### src/rtl/multicycle_controller_pkg.sv
// Shared constants for the multicycle MIPS controller:
// opcodes, funct codes, state encodings and datapath select codes.
package multicycle_controller_pkg;

    typedef enum logic [3:0] {
        S_FETCH     = 4'd0,
        S_DECODE    = 4'd1,
        S_MEM_ADDR  = 4'd2,
        S_MEM_READ  = 4'd3,
        S_MEM_WB    = 4'd4,
        S_MEM_WRITE = 4'd5,
        S_R_EXEC    = 4'd6,
        S_R_WB      = 4'd7,
        S_BRANCH    = 4'd8,
        S_JUMP      = 4'd9,
        S_JAL       = 4'd10,
        S_JR        = 4'd11,
        S_I_EXEC    = 4'd12,
        S_I_WB      = 4'd13
    } state_t;

    typedef enum logic [1:0] {
        CLS_ADD = 2'd0,
        CLS_SUB = 2'd1,
        CLS_R   = 2'd2,
        CLS_I   = 2'd3
    } alu_class_t;

    localparam logic [5:0] OP_R    = 6'b000000;
    localparam logic [5:0] OP_J    = 6'b000010;
    localparam logic [5:0] OP_JAL  = 6'b000011;
    localparam logic [5:0] OP_BEQ  = 6'b000100;
    localparam logic [5:0] OP_BNE  = 6'b000101;
    localparam logic [5:0] OP_ADDI = 6'b001000;
    localparam logic [5:0] OP_SLTI = 6'b001010;
    localparam logic [5:0] OP_ANDI = 6'b001100;
    localparam logic [5:0] OP_LW   = 6'b100011;
    localparam logic [5:0] OP_SW   = 6'b101011;

    localparam logic [5:0] FN_JR  = 6'b001000;
    localparam logic [5:0] FN_ADD = 6'b100000;
    localparam logic [5:0] FN_SUB = 6'b100010;
    localparam logic [5:0] FN_AND = 6'b100100;
    localparam logic [5:0] FN_OR  = 6'b100101;
    localparam logic [5:0] FN_SLT = 6'b101010;

    localparam logic [2:0] ALU_ADD = 3'b000;
    localparam logic [2:0] ALU_SUB = 3'b001;
    localparam logic [2:0] ALU_AND = 3'b010;
    localparam logic [2:0] ALU_OR  = 3'b011;
    localparam logic [2:0] ALU_SLT = 3'b100;

    localparam logic [1:0] DST_RT = 2'b00;
    localparam logic [1:0] DST_RD = 2'b01;
    localparam logic [1:0] DST_RA = 2'b10;

    localparam logic [1:0] WB_ALU = 2'b00;
    localparam logic [1:0] WB_MDR = 2'b01;
    localparam logic [1:0] WB_PC  = 2'b10;

    localparam logic [1:0] SRCB_B     = 2'b00;
    localparam logic [1:0] SRCB_FOUR  = 2'b01;
    localparam logic [1:0] SRCB_IMM   = 2'b10;
    localparam logic [1:0] SRCB_IMMSH = 2'b11;

    localparam logic [1:0] PC_ALU    = 2'b00;
    localparam logic [1:0] PC_JUMP   = 2'b01;
    localparam logic [1:0] PC_ALUOUT = 2'b10;

endpackage

### src/rtl/multicycle_controller_alu_control.sv
// ALU operation decode from the controller's state class,
// the opcode (I-type) and the funct field (R-type).
module alu_control
    import multicycle_controller_pkg::*;
(
    input  alu_class_t  cls,
    input  logic [5:0]  opcode,
    input  logic [5:0]  funct,
    output logic [2:0]  alu_op,
    output logic        illegal_funct
);

    always_comb begin
        alu_op        = ALU_ADD;
        illegal_funct = 1'b0;
        unique case (cls)
            CLS_ADD: alu_op = ALU_ADD;
            CLS_SUB: alu_op = ALU_SUB;
            CLS_R: begin
                case (funct)
                    FN_ADD:  alu_op = ALU_ADD;
                    FN_SUB:  alu_op = ALU_SUB;
                    FN_AND:  alu_op = ALU_AND;
                    FN_OR:   alu_op = ALU_OR;
                    FN_SLT:  alu_op = ALU_SLT;
                    default: illegal_funct = 1'b1;
                endcase
            end
            CLS_I: begin
                case (opcode)
                    OP_SLTI: alu_op = ALU_SLT;
                    OP_ANDI: alu_op = ALU_AND;
                    default: alu_op = ALU_ADD;
                endcase
            end
            default: alu_op = ALU_ADD;
        endcase
    end

endmodule

### src/rtl/multicycle_controller.sv
// Multicycle MIPS control FSM: sequences fetch, decode, execute,
// memory and writeback by driving every dataPath strobe and select.
module multicycle_controller
    import multicycle_controller_pkg::*;
(
    input  logic       clk,
    input  logic       rst,
    input  logic [5:0] cbit,
    input  logic [5:0] alucbit,
    input  logic       zero,
    output logic       PCwritecnt,
    output logic       PCwritecondbeq,
    output logic       PCwritecondbne,
    output logic       IorD,
    output logic       memread,
    output logic       memwrite,
    output logic       IRwrite,
    output logic       regWrite,
    output logic [1:0] regDst,
    output logic [1:0] memtoreg,
    output logic       alusrcA,
    output logic [1:0] alusrcB,
    output logic [2:0] aluOp,
    output logic [1:0] pcSrc,
    output logic       illegal
);

    state_t     state_q;
    state_t     state_d;
    alu_class_t cls;
    logic [2:0] dec_op;
    logic       dec_illegal;

    // zero is consumed by the datapath's conditional PC write, not here
    logic unused_zero;
    assign unused_zero = zero;

    always_ff @(posedge clk or posedge rst) begin
        if (rst)
            state_q <= S_FETCH;
        else
            state_q <= state_d;
    end

    always_comb begin
        cls = CLS_ADD;
        unique case (state_q)
            S_R_EXEC: cls = CLS_R;
            S_I_EXEC: cls = CLS_I;
            S_BRANCH: cls = CLS_SUB;
            default:  cls = CLS_ADD;
        endcase
    end

    alu_control u_alu_control (
        .cls           (cls),
        .opcode        (cbit),
        .funct         (alucbit),
        .alu_op        (dec_op),
        .illegal_funct (dec_illegal)
    );

    always_comb begin
        state_d        = S_FETCH;
        PCwritecnt     = 1'b0;
        PCwritecondbeq = 1'b0;
        PCwritecondbne = 1'b0;
        IorD           = 1'b0;
        memread        = 1'b0;
        memwrite       = 1'b0;
        IRwrite        = 1'b0;
        regWrite       = 1'b0;
        regDst         = DST_RT;
        memtoreg       = WB_ALU;
        alusrcA        = 1'b0;
        alusrcB        = SRCB_B;
        aluOp          = ALU_ADD;
        pcSrc          = PC_ALU;
        illegal        = 1'b0;
        if (!rst) begin
            unique case (state_q)
                S_FETCH: begin
                    memread    = 1'b1;
                    IRwrite    = 1'b1;
                    alusrcB    = SRCB_FOUR;
                    PCwritecnt = 1'b1;
                    state_d    = S_DECODE;
                end
                S_DECODE: begin
                    alusrcB = SRCB_IMMSH;
                    case (cbit)
                        OP_R:
                            state_d = (alucbit == FN_JR) ? S_JR : S_R_EXEC;
                        OP_LW, OP_SW:     state_d = S_MEM_ADDR;
                        OP_BEQ, OP_BNE:   state_d = S_BRANCH;
                        OP_J:             state_d = S_JUMP;
                        OP_JAL:           state_d = S_JAL;
                        OP_ADDI, OP_SLTI,
                        OP_ANDI:          state_d = S_I_EXEC;
                        default:          illegal = 1'b1;
                    endcase
                end
                S_MEM_ADDR: begin
                    alusrcA = 1'b1;
                    alusrcB = SRCB_IMM;
                    if (cbit == OP_LW)
                        state_d = S_MEM_READ;
                    else if (cbit == OP_SW)
                        state_d = S_MEM_WRITE;
                end
                S_MEM_READ: begin
                    memread = 1'b1;
                    IorD    = 1'b1;
                    state_d = S_MEM_WB;
                end
                S_MEM_WB: begin
                    regWrite = 1'b1;
                    regDst   = DST_RT;
                    memtoreg = WB_MDR;
                end
                S_MEM_WRITE: begin
                    memwrite = 1'b1;
                    IorD     = 1'b1;
                end
                S_R_EXEC: begin
                    alusrcA = 1'b1;
                    alusrcB = SRCB_B;
                    aluOp   = dec_op;
                    illegal = dec_illegal;
                    state_d = dec_illegal ? S_FETCH : S_R_WB;
                end
                S_R_WB: begin
                    regWrite = 1'b1;
                    regDst   = DST_RD;
                    memtoreg = WB_ALU;
                end
                S_BRANCH: begin
                    alusrcA        = 1'b1;
                    alusrcB        = SRCB_B;
                    aluOp          = dec_op;
                    pcSrc          = PC_ALUOUT;
                    PCwritecondbeq = (cbit == OP_BEQ);
                    PCwritecondbne = (cbit == OP_BNE);
                end
                S_JUMP: begin
                    pcSrc      = PC_JUMP;
                    PCwritecnt = 1'b1;
                end
                S_JAL: begin
                    pcSrc      = PC_JUMP;
                    PCwritecnt = 1'b1;
                    regWrite   = 1'b1;
                    regDst     = DST_RA;
                    memtoreg   = WB_PC;
                end
                S_JR: begin
                    alusrcA    = 1'b1;
                    alusrcB    = SRCB_B;
                    aluOp      = ALU_ADD;
                    pcSrc      = PC_ALU;
                    PCwritecnt = 1'b1;
                end
                S_I_EXEC: begin
                    alusrcA = 1'b1;
                    alusrcB = SRCB_IMM;
                    aluOp   = dec_op;
                    state_d = S_I_WB;
                end
                S_I_WB: begin
                    regWrite = 1'b1;
                    regDst   = DST_RT;
                    memtoreg = WB_ALU;
                end
                default: state_d = S_FETCH;
            endcase
        end
    end

endmodule

### config.mk
export PLATFORM = ihp-sg13g2
export DESIGN_NAME = multicycle_controller
export DESIGN_NICKNAME = d
export VERILOG_FILES = /design/src/rtl/multicycle_controller_pkg.sv /design/src/rtl/multicycle_controller_alu_control.sv /design/src/rtl/multicycle_controller.sv
export SDC_FILE = /design/constraint.sdc
export NUM_CORES = 1
export LEC_CHECK = 0
export ABC_CLOCK_PERIOD_IN_PS = 2100
export BUFFER_PORTS_ARGS = -buffer_cell sg13g2_buf_2
export CAP_MARGIN = 20
export CORE_AREA = 22 22 85 88
export CTS_BUF_LIST = sg13g2_buf_4 sg13g2_buf_8
export DETAILED_ROUTE_END_ITERATION = 16
export DIE_AREA = 0 0 107 110
export PLACE_DENSITY = 0.6
export SETUP_SLACK_MARGIN = 0.15
export SYNTH_ARGS = -nofsm -noshare
export SYNTH_HDL_FRONTEND = slang
export SYNTH_SLANG_ARGS = --single-unit
### constraint.sdc
create_clock -name clk -period 2.1 [get_ports clk]
set_input_delay 0.21 -clock clk [delete_from_list [all_inputs] [get_ports clk]]
set_output_delay 0.21 -clock clk [all_outputs]
set_load 0.01 [all_outputs]
==> results of run 1 <==
cells by family after synthesis:
logic type | after synthesis | synth area share [%]
mux | 2 | 2.45
buf+inv | 19 | 14.0
simple gates | 78 | 52.8
flops | 4 | 13.3
compound gates | 23 | 15.6
xor+xnor | 2 | 1.96
worst max-delay path, cell delays in order, from the launching register on:
cell,delay [ns]
dfrbpq_1,0.21
buf_1,0.15
nand2b_1,0.11
buf_1,0.17
nor2_1,0.12
nand4_1,0.14
a21oi_1,0.09
buf_2,0.10
per-stage QoR:
stage	std cells	util, %	setup WS, ns	power (uW)
after global routing	164	43.1	0.495	266
after floorplan	128	-	1.11	156
after detailed placement	161	42.0	0.815	182
final	164	43.1	0.640	253
after CTS	164	43.1	0.635	255
after global placement	161	42.0	0.790	181
layer usage:
metal	vias up	global-route usage [%]
Metal4	0	0
Metal2	443	12.1
Metal1	530	-
Metal3	10	7.20
Metal5	-	0
worst max path at each step:
| stage | from | endpoint | depth (start not counted) |
|---|---|---|---|
| finish | state_q[1]$_DFF_PP0_ | aluOp[1] | 7 |
| global route | state_q[0]$_DFF_PP0_ | aluOp[1] | 7 |
| CTS | state_q[1]$_DFF_PP0_ | aluOp[1] | 7 |
| detailed placement | state_q[0]$_DFF_PP0_ | aluOp[1] | 7 |
| global placement | state_q[1]$_DFF_PP0_ | aluOp[1] | 7 |
| floorplan | state_q[1]$_DFF_PP0_ | aluOp[1] | 5 |
area by class of cell:
type / instances / share of cell area (%)
Multi-Input combinational cell: 105 / 61.8
Timing Repair Buffer: 44 / 21.9
Sequential cell: 4 / 11.3
Clock buffer: 3 / 2.50
Inverter: 8 / 2.50
where the power goes:
group | internal (uW) | total (uW) | switching, uW
registers | 106 | 108 | 2.00
clock network | 51.8 | 72.4 | 20.4
logic | 31.3 | 73.3 | 42.0
cells in the mapped netlist:
master	instances
a21o_1	4
a21oi_1	7
a22oi_1	4
and2_1	1
and3_1	1
buf_1	4
buf_16	1
buf_2	3
buf_4	1
buf_8	2
dfrbpq_1	4
inv_1	8
mux2_1	2
nand2_1	6
nand2b_1	7
nand2b_2	2
nand3_1	5
nand3b_1	5
nand4_1	4
nor2_1	12
nor2b_1	5
nor3_1	14
nor3_2	1
nor4_1	8
nor4_2	3
o21ai_1	8
or2_1	2
or2_2	1
or3_1	1
xnor2_1	2
==> flow_summary.ini, run 1 <==
[cells_and_area]
fin_nets = 181
largest_reg_flops = 4
reg_top3 = state_q (4)
multi_input_area_um2 = 1080
layout_commonest_cell = buf_2
antenna_cells = 0
seqCellArea_um2 = 196
layout-drive-gt1-share_pct = 26.8
fillers = 287
layout_common_cells = 34 x buf_2, 14 x nor3_1, 12 x nor2_1, 10 x buf_1
area_delta_synth_final_pct = 17.7
largest_register = state_q
finalInstanceArea_um2 = 1740

[drt]
remaining_drc_errors = 0
num_vias = 983
wl_per_cell_um = 23.8
metal3_length_um = 1810
postRouteAntennaNets = 0
wl_metal2_um = 2060
viasPerCell = 5.99
wl_um = 3900
metal4WireLength_um = 31
drtPass1Iterations = 4
top_layer = Metal4
drt_iter0_drc = 91

[global_routing]
grt_use_total_pct = 4.69
grt_remaining_overflow = 0
grt_pass1_vias = 1027
grt_antenna_before_repair = 0
grt_max_degree = 9
grt_pass1_wl_um = 6210

[power]
power.density_nw_per_um2 = 146
ir_worst_vdd_uv = 504
p_leak_uw = 0.146

[clock_tree]
htree_levels = 1
cts.clk_slew.worst_paths_ns = 0.03
cts_tree = done
clockBufferDepth = 2
cts-root-buf = buf_4
cts_hold_buf = 0
clk_latency_ns = 0.15
cts_sinks = 4
cts_setup_buffers = 0
postCtsResizedCells = 0
cts_buffers = 3

[synth]
synth_fp_nets = 143
yosysSeqAreaShare_pct = 13.3
synth_seq_cells = 4
netlist_instances = 128
synth_cell_types = 30
synth_area_leaders = dfrbpq_1 13%, nor3_1 8.6%, nor2_1 5.9%, nor4_1 5.9%, o21ai_1 4.9%
yosysWarnings = 1
syn_area_um2 = 1480
netlist.top_cell.by_area = dfrbpq_1
synth_top_area_share_pct = 13.3
synth_area_per_cell_um2 = 11.6

[setup_path]
reg2reg_slack_ns = 0.96
rr_worst_depth = 5
regToRegStartpoint = state_q[3]$_DFF_PP0_
path_max_fanout = 8
startpoint_type = flop
r2r-end = state_q[0]$_DFF_PP0_
cp-end-kind = output port
crit_type = flop to output port
crit_arrival_ns = 1.25
cp.required_ns = 1.89

[floorplan]
floorplan.rows = 17
die_h_um = 110
fp.coreArea_um2 = 4040
die_w_um = 107
dieArea_um2 = 11800
initial_core_util_pct = 36.6
io_pins = 36
tap_cells = 0

[run_status]
outcome = complete, no violations

[job]
drv_cap = 0

[sta]
whs_ns = 0.326
hold_violations = 0
min_period_over_period_pct = 69.5
max_slew_margin_pct = 89.3
tns_ns = 0
fmax_mhz = 685
slew_violations = 0
rsz0062_at_grt = false
timing.final.crit_period_ns = 1.46
finClkSkew_ns = 0.000142
tightest_slew_ns = 0.268
setup_viol = 0
drv_fanout = 0

[hold_path]
min_to = state_q[1]$_DFF_PP0_
hold_path_class = input pin to flop
whs_path_depth = 4
hold_start = cbit[4]

[placed_design]
numPortBuffers = 34
dpl.hpwl_um = 3220
placed_area_um2 = 1700
gp_congestion = 0.557
Power figures use the tool's default switching activity.
==> run 2: changes to the inputs <==
--- a/config.mk
+++ b/config.mk
@@ -5,14 +5,14 @@
 export SDC_FILE = /design/constraint.sdc
 export NUM_CORES = 1
 export LEC_CHECK = 0
-export ABC_CLOCK_PERIOD_IN_PS = 2100
+export ABC_CLOCK_PERIOD_IN_PS = 1200
 export BUFFER_PORTS_ARGS = -buffer_cell sg13g2_buf_2
 export CAP_MARGIN = 20
 export CORE_AREA = 22 22 85 88
 export CTS_BUF_LIST = sg13g2_buf_4 sg13g2_buf_8
 export DETAILED_ROUTE_END_ITERATION = 16
 export DIE_AREA = 0 0 107 110
-export PLACE_DENSITY = 0.6
+export PLACE_DENSITY = 0.63
 export SETUP_SLACK_MARGIN = 0.15
 export SYNTH_ARGS = -nofsm -noshare
 export SYNTH_HDL_FRONTEND = slang
==> constraint.sdc (replaced) <==
create_clock -name clk -period 1.2 [get_ports clk]
set_input_delay 0.12 -clock clk [delete_from_list [all_inputs] [get_ports clk]]
set_output_delay 0.12 -clock clk [all_outputs]
set_load 0.01 [all_outputs]
==> flow_summary.ini, run 2 (synthesis results as in run 1) <==
[sta]
drv_fanout = 0
hold_violations = 0
timing.final.ws_setup_ns = 0.0164
setup_viol = 0
finClkSkew_ns = 0.00401
rsz0062_at_grt = true
fmax_mhz = 845
tightest_slew_ns = 0.288
slew_violations = 0
max_slew_margin_pct = 88.5
min_period_over_period_pct = 98.6
timing.final.crit_period_ns = 1.18
tns_ns = 0

[global_routing]
grt_remaining_overflow = 0
grt_pass1_wl_um = 7270
grt_max_degree = 9
grt_use_total_pct = 5.48
grt_pass1_vias = 1166
grt_antenna_before_repair = 0

[setup_path]
path_max_fanout = 5
rr_worst_depth = 8
r2r-end = state_q[0]$_DFF_PP0_
cp.required_ns = 1.08
reg2reg_slack_ns = 0.05
crit_arrival_ns = 1.06
startpoint_type = flop
regToRegStartpoint = state_q[3]$_DFF_PP0_
crit_type = flop to output port
cp-end-kind = output port

[cells_and_area]
seqCellArea_um2 = 203
layout_commonest_cell = buf_2
layout-drive-gt1-share_pct = 41.4
area_delta_synth_final_pct = 56.4
layout_common_cells = 43 x buf_2, 32 x buf_1, 9 x nor2_1, 8 x nor3_1, 8 x o21ai_1
fillers = 243
fin_nets = 220
antenna_cells = 0
multi_input_area_um2 = 1200
reg_top3 = state_q (4)
post-route-util_pct = 57.3
largest_register = state_q
largest_reg_flops = 4

[drt]
drt_iter0_drc = 113
metal4WireLength_um = 416
metal3_length_um = 2110
remaining_drc_errors = 0
wl_um = 5070
wl_per_cell_um = 25.0
num_vias = 1284
wl_metal2_um = 2550
viasPerCell = 6.33
postRouteAntennaNets = 0
drtPass1Iterations = 4

[hold_path]
whs_path_depth = 2
hold_path_class = input pin to flop
hold_start = rst
min_to = state_q[1]$_DFF_PP0_

[clock_tree]
htree_levels = 1
cts.clk_slew.worst_paths_ns = 0.03
cts_tree = done
cts-root-buf = buf_4
cts_sinks = 4
clockBufferDepth = 2
cts_buffers = 3
clk_latency_ns = 0.16

[floorplan]
die_h_um = 110
floorplan.rows = 17
tap_cells = 0
dieArea_um2 = 11800
io_pins = 36
die_w_um = 107
fp.coreArea_um2 = 4040
initial_core_util_pct = 36.6

[placed_design]
dpl_worst_slack_ns = 0.139
numPortBuffers = 34
dpl.hpwl_um = 3320
gp_congestion = 0.540

[power]
p_leak_uw = 0.123
ir_worst_vdd_uv = 3820
power.density_nw_per_um2 = 212

[job]
drv_cap = 0

[run_status]
outcome = complete, no violations
## run 2: cell count changes in the layout (fill, tap and decap cells not counted), moves of 4 or more
cell and delta:
nor4_2 +4, buf_8 +6, buf_2 +9, nor3_2 +6
nor3_1 -6, dfrbpq_2 +4, buf_1 +22, dfrbpq_1 -4
nor4_1 -4
## run 2: layout make-up
| cell class | count | area share [%] |
|---|---|---|
| flip-flops and latches | 4 | 8.78 |
| repair buffers | 83 | 35.6 |
| clock buffers | 3 | 1.88 |
| inverters | 8 | 1.96 |
| multi-input cells | 105 | 51.8 |
## run 2: stage by stage
step | instance area (um^2) | hold slack [ns] | cells | total power [uW]
after floorplan | 1480 | 0.271 | 128 | 274
after global placement | 1720 | 0.321 | 164 | 318
after detailed placement | 1720 | 0.314 | 164 | 320
after CTS | 2120 | 0.150 | 194 | 475
after global routing | 2310 | 0.175 | 203 | 516
final | 2310 | 0.170 | 203 | 492
## run 2: worst max-delay path: stages, from the launching register on
cell,delay [ns]
dfrbpq_2,0.21
buf_8,0.09
buf_1,0.07
or2_1,0.14
buf_1,0.10
nor4_2,0.09
a21o_1,0.13
buf_2,0.08
## run 2: timing repair
action / 4_1_cts / 5_1_grt
resized for setup: 26 / 18
setup endpoints to repair: 19 / 23
pin swaps: 9 / 9
setup buffers: 27 / 9
hold buffers: 0 / 0
## run 2: how the worst max path moves through the flow
stage                              start                    to  slack (ns)  cells after the start
detailed placement  state_q[3]$_DFF_PP0_              aluOp[1]        0.14                      6
floorplan           state_q[1]$_DFF_PP0_              aluOp[1]        0.30                      5
global placement    state_q[0]$_DFF_PP0_  state_q[0]$_DFF_PP0_        0.13                      5
CTS                 state_q[2]$_DFF_PP0_              aluOp[1]        0.07                      6
finish              state_q[3]$_DFF_PP0_               illegal        0.02                      7
global route        state_q[3]$_DFF_PP0_               illegal       -0.04                      7
## run 2: power by group
part	internal (uW)	switching, uW
registers	187	4.05
clock network	90.7	39.0
logic	79.4	91.5
total	357	135
## run 2: layer usage
metal | GRT usage (%) | up-vias | share of wire [%]
Metal1 | - | 610 | -
Metal2 | 14.8 | 593 | 50
Metal3 | 7.87 | 81 | 42
Metal4 | 0 | 0 | 8.2
Metal5 | 0 | - | 0
==> run 3: changes to the inputs <==
--- a/config.mk
+++ b/config.mk
@@ -5,15 +5,14 @@
 export SDC_FILE = /design/constraint.sdc
 export NUM_CORES = 1
 export LEC_CHECK = 0
-export ABC_CLOCK_PERIOD_IN_PS = 1200
+export ABC_CLOCK_PERIOD_IN_PS = 1100
 export BUFFER_PORTS_ARGS = -buffer_cell sg13g2_buf_2
 export CAP_MARGIN = 20
 export CORE_AREA = 22 22 85 88
 export CTS_BUF_LIST = sg13g2_buf_4 sg13g2_buf_8
 export DETAILED_ROUTE_END_ITERATION = 16
 export DIE_AREA = 0 0 107 110
-export PLACE_DENSITY = 0.63
-export SETUP_SLACK_MARGIN = 0.15
+export PLACE_DENSITY = 0.6
 export SYNTH_ARGS = -nofsm -noshare
 export SYNTH_HDL_FRONTEND = slang
 export SYNTH_SLANG_ARGS = --single-unit
==> constraint.sdc (replaced) <==
create_clock -name clk -period 1.1 [get_ports clk]
set_input_delay 0.11 -clock clk [delete_from_list [all_inputs] [get_ports clk]]
set_output_delay 0.11 -clock clk [all_outputs]
set_load 0.01 [all_outputs]
==> flow_summary.ini, run 3 (synthesis results as in run 1) <==
[cells_and_area]
largest_reg_flops = 4
fin_nets = 206
area_delta_synth_final_pct = 41.2
largest_register = state_q
antenna_cells = 0
layout_common_cells = 38 x buf_2, 25 x buf_1, 10 x nor2_1, 9 x nor3_1
layout_commonest_cell = buf_2
layout-drive-gt1-share_pct = 37.6
fillers = 266
post-route-util_pct = 51.7
reg_top3 = state_q (4)

[sta]
hold_violations = 0
fmax_mhz = 894
tightest_slew_ns = 0.283
drv_fanout = 0
whs_ns = 0.228
max_slew_margin_pct = 88.7
min_period_over_period_pct = 102
timing.final.crit_period_ns = 1.12
finClkSkew_ns = 0.00154
slew_violations = 0
rsz0062_at_grt = true
timing.final.ws_setup_ns = -0.0186
setup_viol = 2

[drt]
wl_metal2_um = 2230
metal4WireLength_um = 52
drt_iter0_drc = 66
remaining_drc_errors = 0
num_vias = 1108
wl_um = 4160
postRouteAntennaNets = 0
drtPass1Iterations = 4
viasPerCell = 5.86
metal3_length_um = 1870
wl_per_cell_um = 22.0

[setup_path]
startpoint_type = flop
crit_family = buffers and inverters
crit_arrival_ns = 1.01
cpMaxStageDelayCell = dfrbpq_2
max_stage_delay_ns = 0.22
worstPathCellList = buf_2 > nand2b_2 > buf_4 > and2_2 > a22oi_1 > nor2_1 > buf_2
crit_type = flop to output port
critPathBufInv = 3
path_max_fanout = 6
cp_common_cell = buf_2
cp-end-kind = output port
cp.required_ns = 0.99

[floorplan]
fp.coreArea_um2 = 4040
die_w_um = 107
floorplan.rows = 17
die_h_um = 110
tap_cells = 0
initial_core_util_pct = 36.6
dieArea_um2 = 11800
io_pins = 36

[clock_tree]
htree_levels = 1
cts_hold_buf = 0
clk_latency_ns = 0.15
clockBufferDepth = 2
cts_sinks = 4
cts.clk_slew.worst_paths_ns = 0.03
cts_tree = done
cts-root-buf = buf_4
cts_buffers = 3

[run_status]
violations = negative setup slack
outcome = finished with violations

[global_routing]
grt_antenna_before_repair = 0
grt_remaining_overflow = 0
grt_use_total_pct = 4.92
grt_pass1_vias = 1125
grt_pass1_wl_um = 6610
grt_max_degree = 9

[job]
drv_cap = 0

[hold_path]
hold_path_class = input pin to flop

[placed_design]
dpl.hpwl_um = 3270
gp_congestion = 0.551
dpl_worst_slack_ns = 0.0786
numPortBuffers = 34

[power]
p_leak_uw = 0.130
power.density_nw_per_um2 = 247
power_uw = 517
ir_worst_vdd_uv = 963
==> run 3: cell types whose count changed in the layout (fill, tap and decap cells not counted), sizes merged <==
cell  change
buf      -14
==> run 3: routing by layer <==
layer	global-route usage (%)	share of wire [%]
Metal3	7.61	45
Metal5	0	0
Metal4	0	1.3
Metal2	12.6	54
==> run 3: per-stage QoR <==
stage	area (um^2)	std cells	setup TNS (ns)
final	2090	189	-0.0343
after global routing	2090	189	-0.417
after CTS	1930	182	-0.0229
after detailed placement	1770	170	0
after global placement	1770	170	0
after floorplan	1480	128	0
==> run 3: worst paths after layout <==
kind / startpoint / to / slack [ns] / cells after the start
max in group asynchronous: rst / state_q[2]$_DFF_PP0_ / 0.67 / 3
worst min-delay path: cbit[4] / state_q[1]$_DFF_PP0_ / 0.23 / 4
worst max register to register: state_q[1]$_DFF_PP0_ / state_q[0]$_DFF_PP0_ / 0.08 / 6
min in group asynchronous: rst / state_q[1]$_DFF_PP0_ / 0.41 / 3
worst min register to register: state_q[1]$_DFF_PP0_ / state_q[3]$_DFF_PP0_ / 0.47 / 4
worst max-delay path: state_q[1]$_DFF_PP0_ / regWrite / -0.02 / 7
==> run 3: report_power, final <==
group / switching [uW] / internal, uW / total [uW]
combinational: 91.8 / 80.7 / 172
clock: 37.1 / 98.8 / 136
sequential: 4.59 / 204 / 208
==> run 3: area by class of cell <==
type / count / area [um^2] / area share, %
Sequential cell: 4 / 201 / 9.64
Timing Repair Buffer: 69 / 640 / 30.7
Clock buffer: 3 / 43.5 / 2.09
Multi-Input combinational cell: 105 / 1160 / 55.5
Inverter: 8 / 43.5 / 2.09
==> run 3: worst register-to-register path, delay by kind of cell (launching register included) <==
family	cells	stage delay, ns
buf+inv	2	0.20
flops	1	0.21
simple gates	4	0.50
==> run 3: what timing repair did <==
| action | CTS | global route |
|---|---|---|
| resized for setup | 7 | 17 |
| setup buffers | 9 | 8 |
| pin swaps | 3 | 11 |
| endpoints found under the setup margin | 11 | 17 |
